`src/rtl/display_sel_ctrl_pkg.sv`:
```
// Shared definitions for the MU0 display register-select path:
// debouncer state encoding and the select codes understood by the label decoder.
package display_sel_ctrl_pkg;

    typedef enum logic [1:0] {
        DB_RELEASED     = 2'd0,
        DB_PRESS_WAIT   = 2'd1,
        DB_PRESSED      = 2'd2,
        DB_RELEASE_WAIT = 2'd3
    } db_state_t;

    localparam logic [2:0] SEL_A  = 3'd0;
    localparam logic [2:0] SEL_DI = 3'd1;
    localparam logic [2:0] SEL_DO = 3'd2;
    localparam logic [2:0] SEL_PC = 3'd3;
    localparam logic [2:0] SEL_IR = 3'd4;
    localparam logic [2:0] SEL_AC = 3'd5;
    localparam logic [2:0] SEL_D  = 3'd6;
    localparam logic [2:0] SEL_AQ = 3'd7;

endpackage

```
`src/rtl/display_sel_ctrl_btn_debounce.sv`:
```
// btn_debounce: 2-flop synchroniser, debounce FSM and hold counter for one raw
// push-button. Emits a one-cycle press pulse when a press is accepted.
module btn_debounce
    import display_sel_ctrl_pkg::*;
#(
    parameter int unsigned DEBOUNCE_CYCLES = 50000
) (
    input  logic clk,
    input  logic rst,
    input  logic btn,
    output logic press
);

    localparam int unsigned   CW       = (DEBOUNCE_CYCLES > 2) ? $clog2(DEBOUNCE_CYCLES) : 1;
    localparam logic [CW-1:0] CNT_PRE  = CW'(DEBOUNCE_CYCLES - 2);
    localparam logic [CW-1:0] CNT_LAST = CW'(DEBOUNCE_CYCLES - 1);

    logic          meta;
    logic          sync;
    logic          armed;
    db_state_t     state;
    db_state_t     state_nx;
    logic [CW-1:0] cnt;
    logic [CW-1:0] cnt_nx;

    // Synchroniser resets to "pressed" so a button held through reset looks
    // already down; together with armed this suppresses a step until it is let go.
    always_ff @(posedge clk or posedge rst) begin
        if (rst) begin
            meta <= 1'b1;
            sync <= 1'b1;
        end else begin
            meta <= btn;
            sync <= meta;
        end
    end

    // Arm once a released level has been seen since reset.
    always_ff @(posedge clk or posedge rst) begin
        if (rst) begin
            armed <= 1'b0;
        end else if (!sync) begin
            armed <= 1'b1;
        end
    end

    // Debounce state and hold counter.
    always_ff @(posedge clk or posedge rst) begin
        if (rst) begin
            state <= DB_RELEASED;
            cnt   <= '0;
        end else begin
            state <= state_nx;
            cnt   <= cnt_nx;
        end
    end

    // Next state; the press pulse is raised in the cycle whose edge makes the
    // counter reach DEBOUNCE_CYCLES-1, so the step lands on that same edge.
    always_comb begin
        state_nx = state;
        cnt_nx   = cnt;
        press    = 1'b0;
        case (state)
            DB_RELEASED: begin
                if (sync && armed) begin
                    state_nx = DB_PRESS_WAIT;
                    cnt_nx   = '0;
                end
            end
            DB_PRESS_WAIT: begin
                if (!sync) begin
                    state_nx = DB_RELEASED;
                end else if (cnt == CNT_PRE) begin
                    state_nx = DB_PRESSED;
                    cnt_nx   = CNT_LAST;
                    press    = 1'b1;
                end else begin
                    cnt_nx = cnt + 1'b1;
                end
            end
            DB_PRESSED: begin
                if (!sync) begin
                    state_nx = DB_RELEASE_WAIT;
                    cnt_nx   = '0;
                end
            end
            DB_RELEASE_WAIT: begin
                if (sync) begin
                    state_nx = DB_PRESSED;
                end else if (cnt == CNT_PRE) begin
                    state_nx = DB_RELEASED;
                    cnt_nx   = CNT_LAST;
                end else begin
                    cnt_nx = cnt + 1'b1;
                end
            end
            default: begin
                state_nx = DB_RELEASED;
                cnt_nx   = '0;
            end
        endcase
    end

endmodule

```
`src/rtl/display_sel_ctrl.sv`:
```
// display_sel_ctrl: register-select code for the MU0 display label decoder.
// Two debounced buttons step sel forward/back (mod 2**SEL_W).
// Optional auto-scan is built only when DISPLAY_SEL_AUTO_EN is defined.
module display_sel_ctrl
    import display_sel_ctrl_pkg::*;
#(
    parameter int unsigned DEBOUNCE_CYCLES = 50000,
    parameter int unsigned AUTO_PERIOD     = 1000000,
    parameter int unsigned SEL_W           = 3
) (
    input  logic             Clk,
    input  logic             Reset,
    input  logic             btn_next,
    input  logic             btn_prev,
    input  logic             auto_en,
    output logic [SEL_W-1:0] sel,
    output logic             sel_change
);

    logic             next_p;
    logic             prev_p;
    logic             tick;
    logic             inc;
    logic             dec;
    logic [SEL_W-1:0] sel_nx;
    logic [SEL_W-1:0] sel_last;

    btn_debounce #(.DEBOUNCE_CYCLES(DEBOUNCE_CYCLES)) u_next (
        .clk   (Clk),
        .rst   (Reset),
        .btn   (btn_next),
        .press (next_p)
    );

    btn_debounce #(.DEBOUNCE_CYCLES(DEBOUNCE_CYCLES)) u_prev (
        .clk   (Clk),
        .rst   (Reset),
        .btn   (btn_prev),
        .press (prev_p)
    );

`ifdef DISPLAY_SEL_AUTO_EN
    localparam int unsigned   TW     = (AUTO_PERIOD > 2) ? $clog2(AUTO_PERIOD) : 1;
    localparam logic [TW-1:0] T_LAST = TW'(AUTO_PERIOD - 1);

    logic [TW-1:0] timer;
    logic          tc;

    assign tc   = auto_en && (timer == T_LAST);
    assign tick = tc && !(next_p || prev_p);

    // Auto-scan timer: held at 0 when disabled, restarted by any button pulse.
    always_ff @(posedge Clk or posedge Reset) begin
        if (Reset) begin
            timer <= '0;
        end else if (!auto_en || next_p || prev_p || tc) begin
            timer <= '0;
        end else begin
            timer <= timer + 1'b1;
        end
    end
`else
    logic unused_auto_en;

    assign unused_auto_en = auto_en;
    assign tick           = 1'b0;
`endif

    // Step arbitration: simultaneous up and down cancel.
    always_comb begin
        inc    = next_p || tick;
        dec    = prev_p;
        sel_nx = sel;
        if (inc && !dec) begin
            sel_nx = sel + 1'b1;
        end else if (dec && !inc) begin
            sel_nx = sel - 1'b1;
        end
    end

    // Select register; sel_change flags a new value one cycle after it appears.
    always_ff @(posedge Clk or posedge Reset) begin
        if (Reset) begin
            sel        <= SEL_W'(SEL_A);
            sel_last   <= SEL_W'(SEL_A);
            sel_change <= 1'b0;
        end else begin
            sel        <= sel_nx;
            sel_last   <= sel;
            sel_change <= (sel != sel_last);
        end
    end

endmodule

```
`config.mk`:
```
export PLATFORM = asap7
export DESIGN_NAME = display_sel_ctrl
export DESIGN_NICKNAME = d
export VERILOG_FILES = /design/src/rtl/display_sel_ctrl_pkg.sv /design/src/rtl/display_sel_ctrl_btn_debounce.sv /design/src/rtl/display_sel_ctrl.sv
export SDC_FILE = /design/constraint.sdc
export NUM_CORES = 1
export LEC_CHECK = 0
export BUFFER_PORTS_ARGS = -buffer_cell BUFx2_ASAP7_75t_R
export CAP_MARGIN = 15
export CELL_PAD_IN_SITES_DETAIL_PLACEMENT = 0
export CELL_PAD_IN_SITES_GLOBAL_PLACEMENT = 1
export CORE_ASPECT_RATIO = 0.7
export CORE_MARGIN = 1
export CORE_UTILIZATION = 46
export CORNER = BC
export CTS_CLUSTER_SIZE = 14
export DETAILED_ROUTE_END_ITERATION = 12
export PLACE_DENSITY_LB_ADDON = 0.15
export SLEW_MARGIN = 20
export SYNTH_ARGS = -nofsm -noshare
export SYNTH_HDL_FRONTEND = slang
export SYNTH_SLANG_ARGS = --single-unit
export TNS_END_PERCENT = 1
```
`constraint.sdc`:
```
# times in ps, capacitances in fF
create_clock -name Clk -period 225 [get_ports Clk]
set_input_delay 11.25 -clock Clk [delete_from_list [all_inputs] [get_ports Clk]]
set_output_delay 11.25 -clock Clk [all_outputs]
set_load 2 [all_outputs]
```
== Word level (Yosys, flattened, before mapping) ==
Index checks and enable logic that the tools add are counted.

* Register bits after elaboration: 49
* Bits in latches: 0
* Bits in writable memories: 0
* Bits in read-only memories: 0
* Bits of input ports: 5
* Output and inout bits: 4
* Memories kept: 0

* $add $sub $neg: 4
* $mul: 0
* Div/mod/pow operators: 0
* Magnitude comparators: 0
* Equality and inequality tests: 21
* Shifts and indexed selects: 0
* Muxes and demuxes: 34
* Bitwise operators: 0
* Reductions and logical operators: 13

{| class="wikitable"
|+ Operators by type and width
! operator !! count
|-
| $mux 16 || 10
|-
| $pmux 16 s4 || 2
|-
| $add 16x1->16 const B || 2
|-
| $eq 16x16->1 const B || 2
|-
| $mux 2 || 12
|-
| $pmux 2 s4 || 2
|-
| $reduce_and 4->1 || 4
|-
| $eq 2x2->1 const B || 4
|-
| $ne 2x1->1 const B || 4
|-
| $ne 2x2->1 const B || 4
|-
| $mux 1 || 6
|-
| $mux 3 || 2
|-
| $ne 3x1->1 const B || 2
|-
| $ne 3x3->1 const B || 2
|-
| $eq 2x1->1 const B || 2
|-
| $logic_and 1x1->1 || 4
|-
| $logic_not 2->1 || 2
|-
| $add 3x1->3 const B || 1
|-
| $ne 3x3->1 || 1
|-
| $sub 3x1->3 const B || 1
|-
| $logic_not 1->1 || 2
|-
| $reduce_bool 2->1 || 1
|}

== Depth between registers and ports, before layout ==
Gate-level depths: netlist of the first run.

* Depth after elaboration: 8
* Mapped depth: 10
* Gate-level depth less buffers: 10

== Modules after synthesis ==
From an unflattened synthesis of the first run, not the netlist that was laid out.

* Cell total of the unflattened synthesis: 268
* Area total of the unflattened synthesis: 39.191 µm²

{| class="wikitable"
|+ Modules (own cells, without submodules)
! module !! times used !! cells each !! area an instance (µm²)
|-
| btn_debounce || 2 || 120 || 17.204
|-
| display_sel_ctrl || 1 || 28 || 4.782
|}

== Worst setup path before layout of the first run ==
OpenSTA, ideal clock, no wires.

* Kind: register -> register
* Start point: register u_next.cnt[12]
* End point: register sel[2]
* Library setup time: 14.7 ps
* Arrival: 239.3 ps
* Slack: -29.0 ps
* Stages on the path, launching flop included: 10
* Clock period less this slack: 254.0 ps
* Cell sequence: DFFASRHQNx1 AND2x2 AND5x1 AND3x1 AND5x1 INVx1 FAx1 AND3x1 AO21x1 XNOR2x2

* Word-level cells in the longest chain between the ends: 7

{| class="wikitable"
|+ RTL lines
! what !! line !! text
|-
| start, declared || display_sel_ctrl_btn_debounce.sv:23 || <nowiki>logic [CW-1:0] cnt;</nowiki>
|-
| start signal, assigned || display_sel_ctrl_btn_debounce.sv:54 || <nowiki>cnt <= cnt_nx;</nowiki>
|-
| $eq 16x16->1 (*) || display_sel_ctrl_btn_debounce.sv:74 || <nowiki>end else if (cnt == CNT_PRE) begin</nowiki>
|-
| $mux 1 (*) || display_sel_ctrl_btn_debounce.sv:74 ||
|-
| $mux 1 (*) || display_sel_ctrl_btn_debounce.sv:72 || <nowiki>if (!sync) begin</nowiki>
|-
| $mux 1 (*) || display_sel_ctrl_btn_debounce.sv:64 || <nowiki>case (state)</nowiki>
|-
| $logic_not 1->1 || display_sel_ctrl.sv:76 || <nowiki>end else if (dec && !inc) begin</nowiki>
|-
| $logic_and 1x1->1 || display_sel_ctrl.sv:76 ||
|-
| $reduce_bool 2->1 (no line) || - ||
|-
| end signal, assigned || display_sel_ctrl.sv:84 || <nowiki>sel <= SEL_W'(SEL_A);</nowiki>
|-
| end signal, assigned || display_sel_ctrl.sv:88 || <nowiki>sel <= sel_nx;</nowiki>
|-
| end, declared || display_sel_ctrl.sv:16 || <nowiki>output logic [SEL_W-1:0] sel,</nowiki>
|}

Mark *: on every way between the ends. The rest lies on a longest branch, timed or not.
A chain may end at the register's enable or synchronous reset.

== Worst setup path in the final report of the first run ==
* Start point: register u_next.cnt[11]
* End point: register sel[2]

The elaborated chain is that of the path after synthesis.

==> results.py, run 1 <==
metrics = {
    "floorplanning": {
        "placeableCoreArea_um2": 77.6,
        "design.portCount": 9,
        "die_area_um2": 120,
        "die_y_um": 9.47,
        "chipWidth_um": 12.7,
        "core.rowCount": 27,
        "initial_core_util_pct": 47.3,
    },
    "finish": {
        "layout_commonest_cell": "BUFx3_ASAP7_75t_R",
        "antennaDiodeCount": 0,
        "most-common-layout-cells": "BUFx3_ASAP7_75t_R (53), DFFASRHQNx1_ASAP7_75t_R (49), TIEHIx1_ASAP7_75t_R (49), INVx1_ASAP7_75t_R (22), AND3x1_ASAP7_75t_R (21)",
        "fin_nets": 363,
        "instances_no_fill": 412,
        "area_delta_synth_final_pct": 28.9,
        "layout-drive-gt1-share_pct": 37.4,
    },
    "routing": {
        "via_density_per_instance": 6.20,
        "final_antenna_net_count": 0,
        "drc_violation_total_after_the_first_tritonroute_iteration": 59,
        "drc": 0,
        "routed-via-count": 2555,
        "dr.pass1.iters": 2,
        "dr_wl_m3_um": 263,
        "drt-wirelength-per-cell_um": 1.51,
        "wl_m4_um": 43,
        "postRouteWirelength_um": 622,
        "m2_length_um": 306,
    },
    "place": {
        "place_hpwl_um": 457,
        "numPortBuffers": 7,
        "placedCellCount": 393,
        "gp_congestion": 0.583,
        "place_ws_ps": -15.7,
    },
    "sta": {
        "timing.final.max_slew_violations": 0,
        "maxSlewHeadroom_pct": 73.0,
        "final-setup-viol-count": 5,
        "worst_slew_pin_slew_ps": 86.5,
        "period_needed_ps": 239,
        "period_share_pct": 106,
        "worst_slack_ps": -14.1,
        "hold_viol": 1,
        "worst_clock_skew_ps": 3.75,
        "whs_ps": -0.182,
        "finalSetupTns_ps": -42.8,
        "rsz0062_at_grt": "true",
        "clock.fmax_mhz": 4180,
    },
    "worst_setup_path": {
        "reg2reg_end": "sel[2]",
        "critical_path.max_fanout": 2,
        "cp-startpoint": "u_next.cnt[11]",
        "crit_type": "reg2reg",
        "cp.arrival_ps": 270,
        "r2r.worst_path.cells": 9,
        "required_time_at_the_worst_slack_endpoint_ps": 255,
        "end_of_the_critical_path": "sel[2]",
        "timing.rr.start": "u_next.cnt[11]",
        "reg2reg_setup_slack_ps": -14,
        "start_kind": "flop",
        "end_kind": "flop",
    },
    "clock_network": {
        "worst_skew_pair.late_latency_ps": 45,
        "clk_pin_slew_worst_paths_ps": 23,
        "cts.sinks": 49,
        "clockRootBuffer": "BUFx4_ASAP7_75t_R",
        "cts_tree": "done",
        "htree_num_levels": 2,
        "clockBufferDepth": 2,
        "cts_bufs_inserted": 5,
    },
    "synthesis": {
        "sequential_share_of_the_synthesized_area_pct": 50.6,
        "post_synth.cell_area_avg_um2": 0.154,
        "synth_top_cell_by_area": "DFFASRHQNx1_ASAP7_75t_R",
        "synthesis.yosys.warnings": 1,
        "yosys_register_bits": 49,
        "netlist-cell-type-count": 27,
        "mappedNetlistArea_um2": 36.7,
        "synthDominantCellAreaShare_pct": 50.6,
        "synth_top_cells_by_area": "DFFASRHQNx1_ASAP7_75t_R (51%), AND3x1_ASAP7_75t_R (5.2%), XOR2x2_ASAP7_75t_R (5.2%)",
        "synthCells": 239,
    },
    "pwr": {
        "pwr_density_cell_mw_per_mm2": 11300,
        "ir_drop_mv": 6.07,
        "power_mw": 0.533,
        "leakagePower_nw": 26.6,
    },
    "global_routing": {
        "track_usage_pct": 6.88,
        "grt-ovfl-total": 0,
        "grt_pass1_vias": 2274,
        "global_route_wire_length_before_repair_um": 1070,
        "grt_max_degree": 25,
    },
    "status": {
        "run_status": "finished with violations",
        "failing_checks": "negative hold slack, negative setup slack",
    },
    "job": {
        "cap_viol_max_count": 0,
    },
    "hold_path": {
        "hold_path_class": "in2reg",
    },
}
## registers in the layout, summed over array words and instances (netlist names)
name          cells
u_next.cnt       16
u_prev.cnt       16
sel               3
sel_last          3
u_next.state      2
u_prev.state      2
sel_change        1
u_next.armed      1
u_next.meta       1
u_next.sync       1
u_prev.armed      1
u_prev.meta       1
u_prev.sync       1
## routing by layer
| metal | global-route usage [%] | share of wire, % |
|---|---|---|
| M6 | 0 | 0 |
| M4 | 2.23 | 6.9 |
| M3 | 11.9 | 42 |
| M7 | 0 | 0 |
| M5 | 1.53 | 1.3 |
| M2 | 18.2 | 49 |
## how the worst min path moves through the flow
stage	slack (ps)	startpoint	end	cells past startpoint
floorplan	1	btn_next	u_next.meta	0
global placement	12	btn_next	u_next.meta	1
detailed placement	13	btn_next	u_next.meta	1
CTS	0.8	btn_prev	u_prev.meta	4
global route	0.2	btn_prev	u_prev.meta	4
finish	-0.2	btn_prev	u_prev.meta	4
## synthesized netlist by cell type
master	number
DFFASRHQNx1_ASAP7_75t_R	49
INVx1_ASAP7_75t_R	23
AND3x1_ASAP7_75t_R	22
NAND2x1_ASAP7_75t_R	20
OR3x1_ASAP7_75t_R	19
AND2x2_ASAP7_75t_R	15
XOR2x2_ASAP7_75t_R	12
OAI21x1_ASAP7_75t_R	10
OR4x1_ASAP7_75t_R	10
NOR2x1_ASAP7_75t_R	8
AO21x1_ASAP7_75t_R	7
XNOR2x2_ASAP7_75t_R	7
BUFx2_ASAP7_75t_R	6
OA21x2_ASAP7_75t_R	6
OR2x2_ASAP7_75t_R	5
AND4x1_ASAP7_75t_R	3
AND5x1_ASAP7_75t_R	3
AO22x1_ASAP7_75t_R	2
AOI21x1_ASAP7_75t_R	2
NAND3x1_ASAP7_75t_R	2
OA211x2_ASAP7_75t_R	2
AND2x4_ASAP7_75t_R	1
AND3x2_ASAP7_75t_R	1
FAx1_ASAP7_75t_R	1
OR2x4_ASAP7_75t_R	1
OR4x2_ASAP7_75t_R	1
TIEHIx1_ASAP7_75t_R	1
## final cells by class
class | instances | area, µm²
fillers | 421 | 30.3
tie cells | 49 | 2.14
repair buffers | 69 | 5.80
clock buffers | 8 | 1.05
inverters | 23 | 1.02
well taps | 54 | 1.57
flip-flops and latches | 49 | 18.6
multi-input cells | 160 | 17.1
## logic make-up after synthesis
group                      synth area share [%]
buffers and inverters                      3.93
other                                     0.119
adders and majority gates                 0.556
and+or+nand+nor                            28.0
AOI/OAI and AO/OA                          8.50
xor gates and xnor gates                   8.30
DFF                                        50.6
## stage by stage
step / instance area [µm²] / utilization [%]
6_report: 47.3 / 61.0
5_1_grt: 47.3 / 61.0
4_1_cts: 47.3 / 61.0
3_5_place_dp: 45.4 / 58.5
3_3_place_gp: 45.4 / 58.5
2_1_floorplan: 39.3 / -
## power by group
group / switching [mW] / internal (mW) / total (mW)
Sequential: 0.00912 / 0.212 / 0.221
Combinational: 0.0487 / 0.0400 / 0.0887
Clock: 0.105 / 0.119 / 0.224
## critical path, cell delays in order (launching register included)
cell and delay, ps:
DFFASRHQNx1_ASAP7_75t_R 45, AND2x2_ASAP7_75t_R 18, AND5x2_ASAP7_75t_R 30, AND3x4_ASAP7_75t_R 21, AND5x2_ASAP7_75t_R 30, INVx2_ASAP7_75t_R 7
FAx1_ASAP7_75t_R 21, AND3x1_ASAP7_75t_R 21, AO21x1_ASAP7_75t_R 13, XNOR2x2_ASAP7_75t_R 21
## timing repair
action                     CTS  global route
resized for setup            1             0
setup buffers                2             0
hold endpoints to repair    13             0
setup endpoints to repair    7             8
hold buffers                 9             0
pin swaps                   10             4
Power figures use the tool's default switching activity.
==> run 2, diff against run 1 <==
Settings changed: SKIP_LAST_GASP set to 1.
==> run 2 against run 1 <==
Clock skew grew 0.12 ps. Fmax rose by 0.46%. Non-clock buffer count is 6 higher. Global-route usage unchanged. Clock-buffer cell count stayed put. Critical path depth fell by 2. Die area unchanged. The flow still finishes with violations (negative hold slack, negative setup slack). Via count is 0.86% higher. Largest power group unchanged. Sequential share of layout area shrank 0.61 points. Worst hold slack improved by 0.13 ps. Flip-flop and latch count unchanged.
==> results.py, run 2 (same netlist as run 1, synthesis figures left out) <==
metrics = {
    "status": {
        "run_status": "finished with violations",
        "failing_checks": "negative hold slack, negative setup slack",
    },
    "pwr": {
        "power_mw": 0.539,
        "leakagePower_nw": 27.4,
        "pwr_density_cell_mw_per_mm2": 11200,
        "ir_drop_mv": 6.08,
    },
    "job": {
        "cap_viol_max_count": 0,
    },
    "place": {
        "placedCellCount": 393,
        "dpl-instance-area_um2": 45.4,
        "gp_congestion": 0.583,
        "numPortBuffers": 7,
        "place_hpwl_um": 457,
        "place_ws_ps": -15.7,
    },
    "sta": {
        "final-setup-viol-count": 7,
        "maxSlewHeadroom_pct": 73.0,
        "worst_clock_skew_ps": 3.87,
        "period_share_pct": 106,
        "worst_slack_ps": -13.0,
        "worst_slew_pin_slew_ps": 86.2,
        "whs_ps": -0.0503,
        "rsz0062_at_grt": "true",
        "timing.final.max_slew_violations": 0,
        "period_needed_ps": 238,
        "clock.fmax_mhz": 4200,
        "hold_viol": 1,
    },
    "finish": {
        "fin_area_um2": 48.0,
        "post_route_core_utilization_pct": 61.9,
        "fin_nets": 369,
        "top_regs": "u_next.cnt x16, u_prev.cnt x16",
        "antennaDiodeCount": 0,
        "layout_commonest_cell": "BUFx3_ASAP7_75t_R",
        "instances_no_fill": 418,
        "most-common-layout-cells": "BUFx3_ASAP7_75t_R (59), DFFASRHQNx1_ASAP7_75t_R (49), TIEHIx1_ASAP7_75t_R (49), INVx1_ASAP7_75t_R (22), AND3x1_ASAP7_75t_R (21)",
        "layout-drive-gt1-share_pct": 38.7,
        "area_delta_synth_final_pct": 30.9,
    },
    "global_routing": {
        "grt-ovfl-total": 0,
        "track_usage_pct": 6.88,
        "grt_max_degree": 25,
        "global_route_wire_length_before_repair_um": 1070,
        "grt_pass1_vias": 2277,
    },
    "clock_network": {
        "worst_skew_pair.late_latency_ps": 45,
        "cts_tree": "done",
        "clockRootBuffer": "BUFx4_ASAP7_75t_R",
        "clk_pin_slew_worst_paths_ps": 23,
        "clockBufferDepth": 2,
        "cts.sinks": 49,
        "htree_num_levels": 2,
        "cts_bufs_inserted": 5,
    },
    "routing": {
        "dr.pass1.iters": 2,
        "drt-wirelength-per-cell_um": 1.49,
        "m2_length_um": 292,
        "wl_m4_um": 56,
        "routed-via-count": 2577,
        "drc_violation_total_after_the_first_tritonroute_iteration": 81,
        "top_layer": "M5",
        "postRouteWirelength_um": 624,
        "drc": 0,
        "dr_wl_m3_um": 266,
        "via_density_per_instance": 6.17,
        "final_antenna_net_count": 0,
    },
    "worst_setup_path": {
        "start_kind": "flop",
        "required_time_at_the_worst_slack_endpoint_ps": 257,
        "critical_path.max_fanout": 3,
        "cp.arrival_ps": 270,
        "crit_type": "reg2reg",
        "end_kind": "flop",
    },
    "floorplanning": {
        "core.rowCount": 27,
        "design.portCount": 9,
        "initial_core_util_pct": 47.3,
        "chipWidth_um": 12.7,
        "die_y_um": 9.47,
        "placeableCoreArea_um2": 77.6,
        "die_area_um2": 120,
    },
    "hold_path": {
        "hold_path_class": "in2reg",
    },
}
-- run 2: through the flow --
stage                     TNS [ps]  hold WS, ps
final                        -47.8      -0.0503
after detailed placement     -51.1         12.6
after global placement       -31.0         12.4
after CTS                    -53.1        0.758
after global routing         -96.0        0.188
after floorplan              -84.5         1.28
-- run 2: worst paths after layout --
kind / cells after the start / slack (ps) / from / end
min in group asynchronous: 4 / 8 / Reset / sel[0]
worst max register to register: 7 / -13 / u_prev.cnt[4] / u_prev.cnt[15]
max in group asynchronous: 5 / 151 / Reset / u_prev.cnt[1]
worst max-delay path: 7 / -13 / u_prev.cnt[4] / u_prev.cnt[15]
worst min-delay path: 4 / -0.05 / btn_prev / u_prev.meta
worst min register to register: 1 / 31 / u_prev.meta / u_prev.sync
-- run 2: routing by layer --
| metal | GRT usage, % | up-vias |
|---|---|---|
| M1 | - | 997 |
| M2 | 18.2 | 1447 |
| M3 | 11.9 | 124 |
| M4 | 2.23 | 9 |
| M5 | 1.53 | 0 |
| M6 | 0 | 0 |
| M7 | 0 | - |
-- run 2: cell type report --
type	instances	area, µm²
Sequential cell	49	18.6
Tap cell	54	1.57
Inverter	23	1.02
Tie cell	49	2.14
Multi-Input combinational cell	160	17.4
Fill cell	422	29.5
Timing Repair Buffer	75	6.33
Clock buffer	8	1.05
-- run 2: power breakdown --
part / switching [mW] / internal [mW]
Clock: 0.105 / 0.119
Sequential: 0.00883 / 0.212
Combinational: 0.0507 / 0.0440
Total: 0.164 / 0.375
-- run 2: critical path, cell delays in order, from the launching register on --
cell and delay (ps):
DFFASRHQNx1_ASAP7_75t_R 49, OR3x1_ASAP7_75t_R 26, OR4x1_ASAP7_75t_R 27, OR4x1_ASAP7_75t_R 33, OR4x1_ASAP7_75t_R 33, OR2x2_ASAP7_75t_R 20, XOR2x2_ASAP7_75t_R 24, AND2x2_ASAP7_75t_R 14
-- run 2: repair_timing --
item                                   in CTS  in global routing
endpoints found under the hold margin      13                  0
setup endpoints to repair                   7                  9
setup buffers                               2                  6
hold buffers                                9                  0
pin swaps                                   4                 12
gates resized for setup                     0                  2
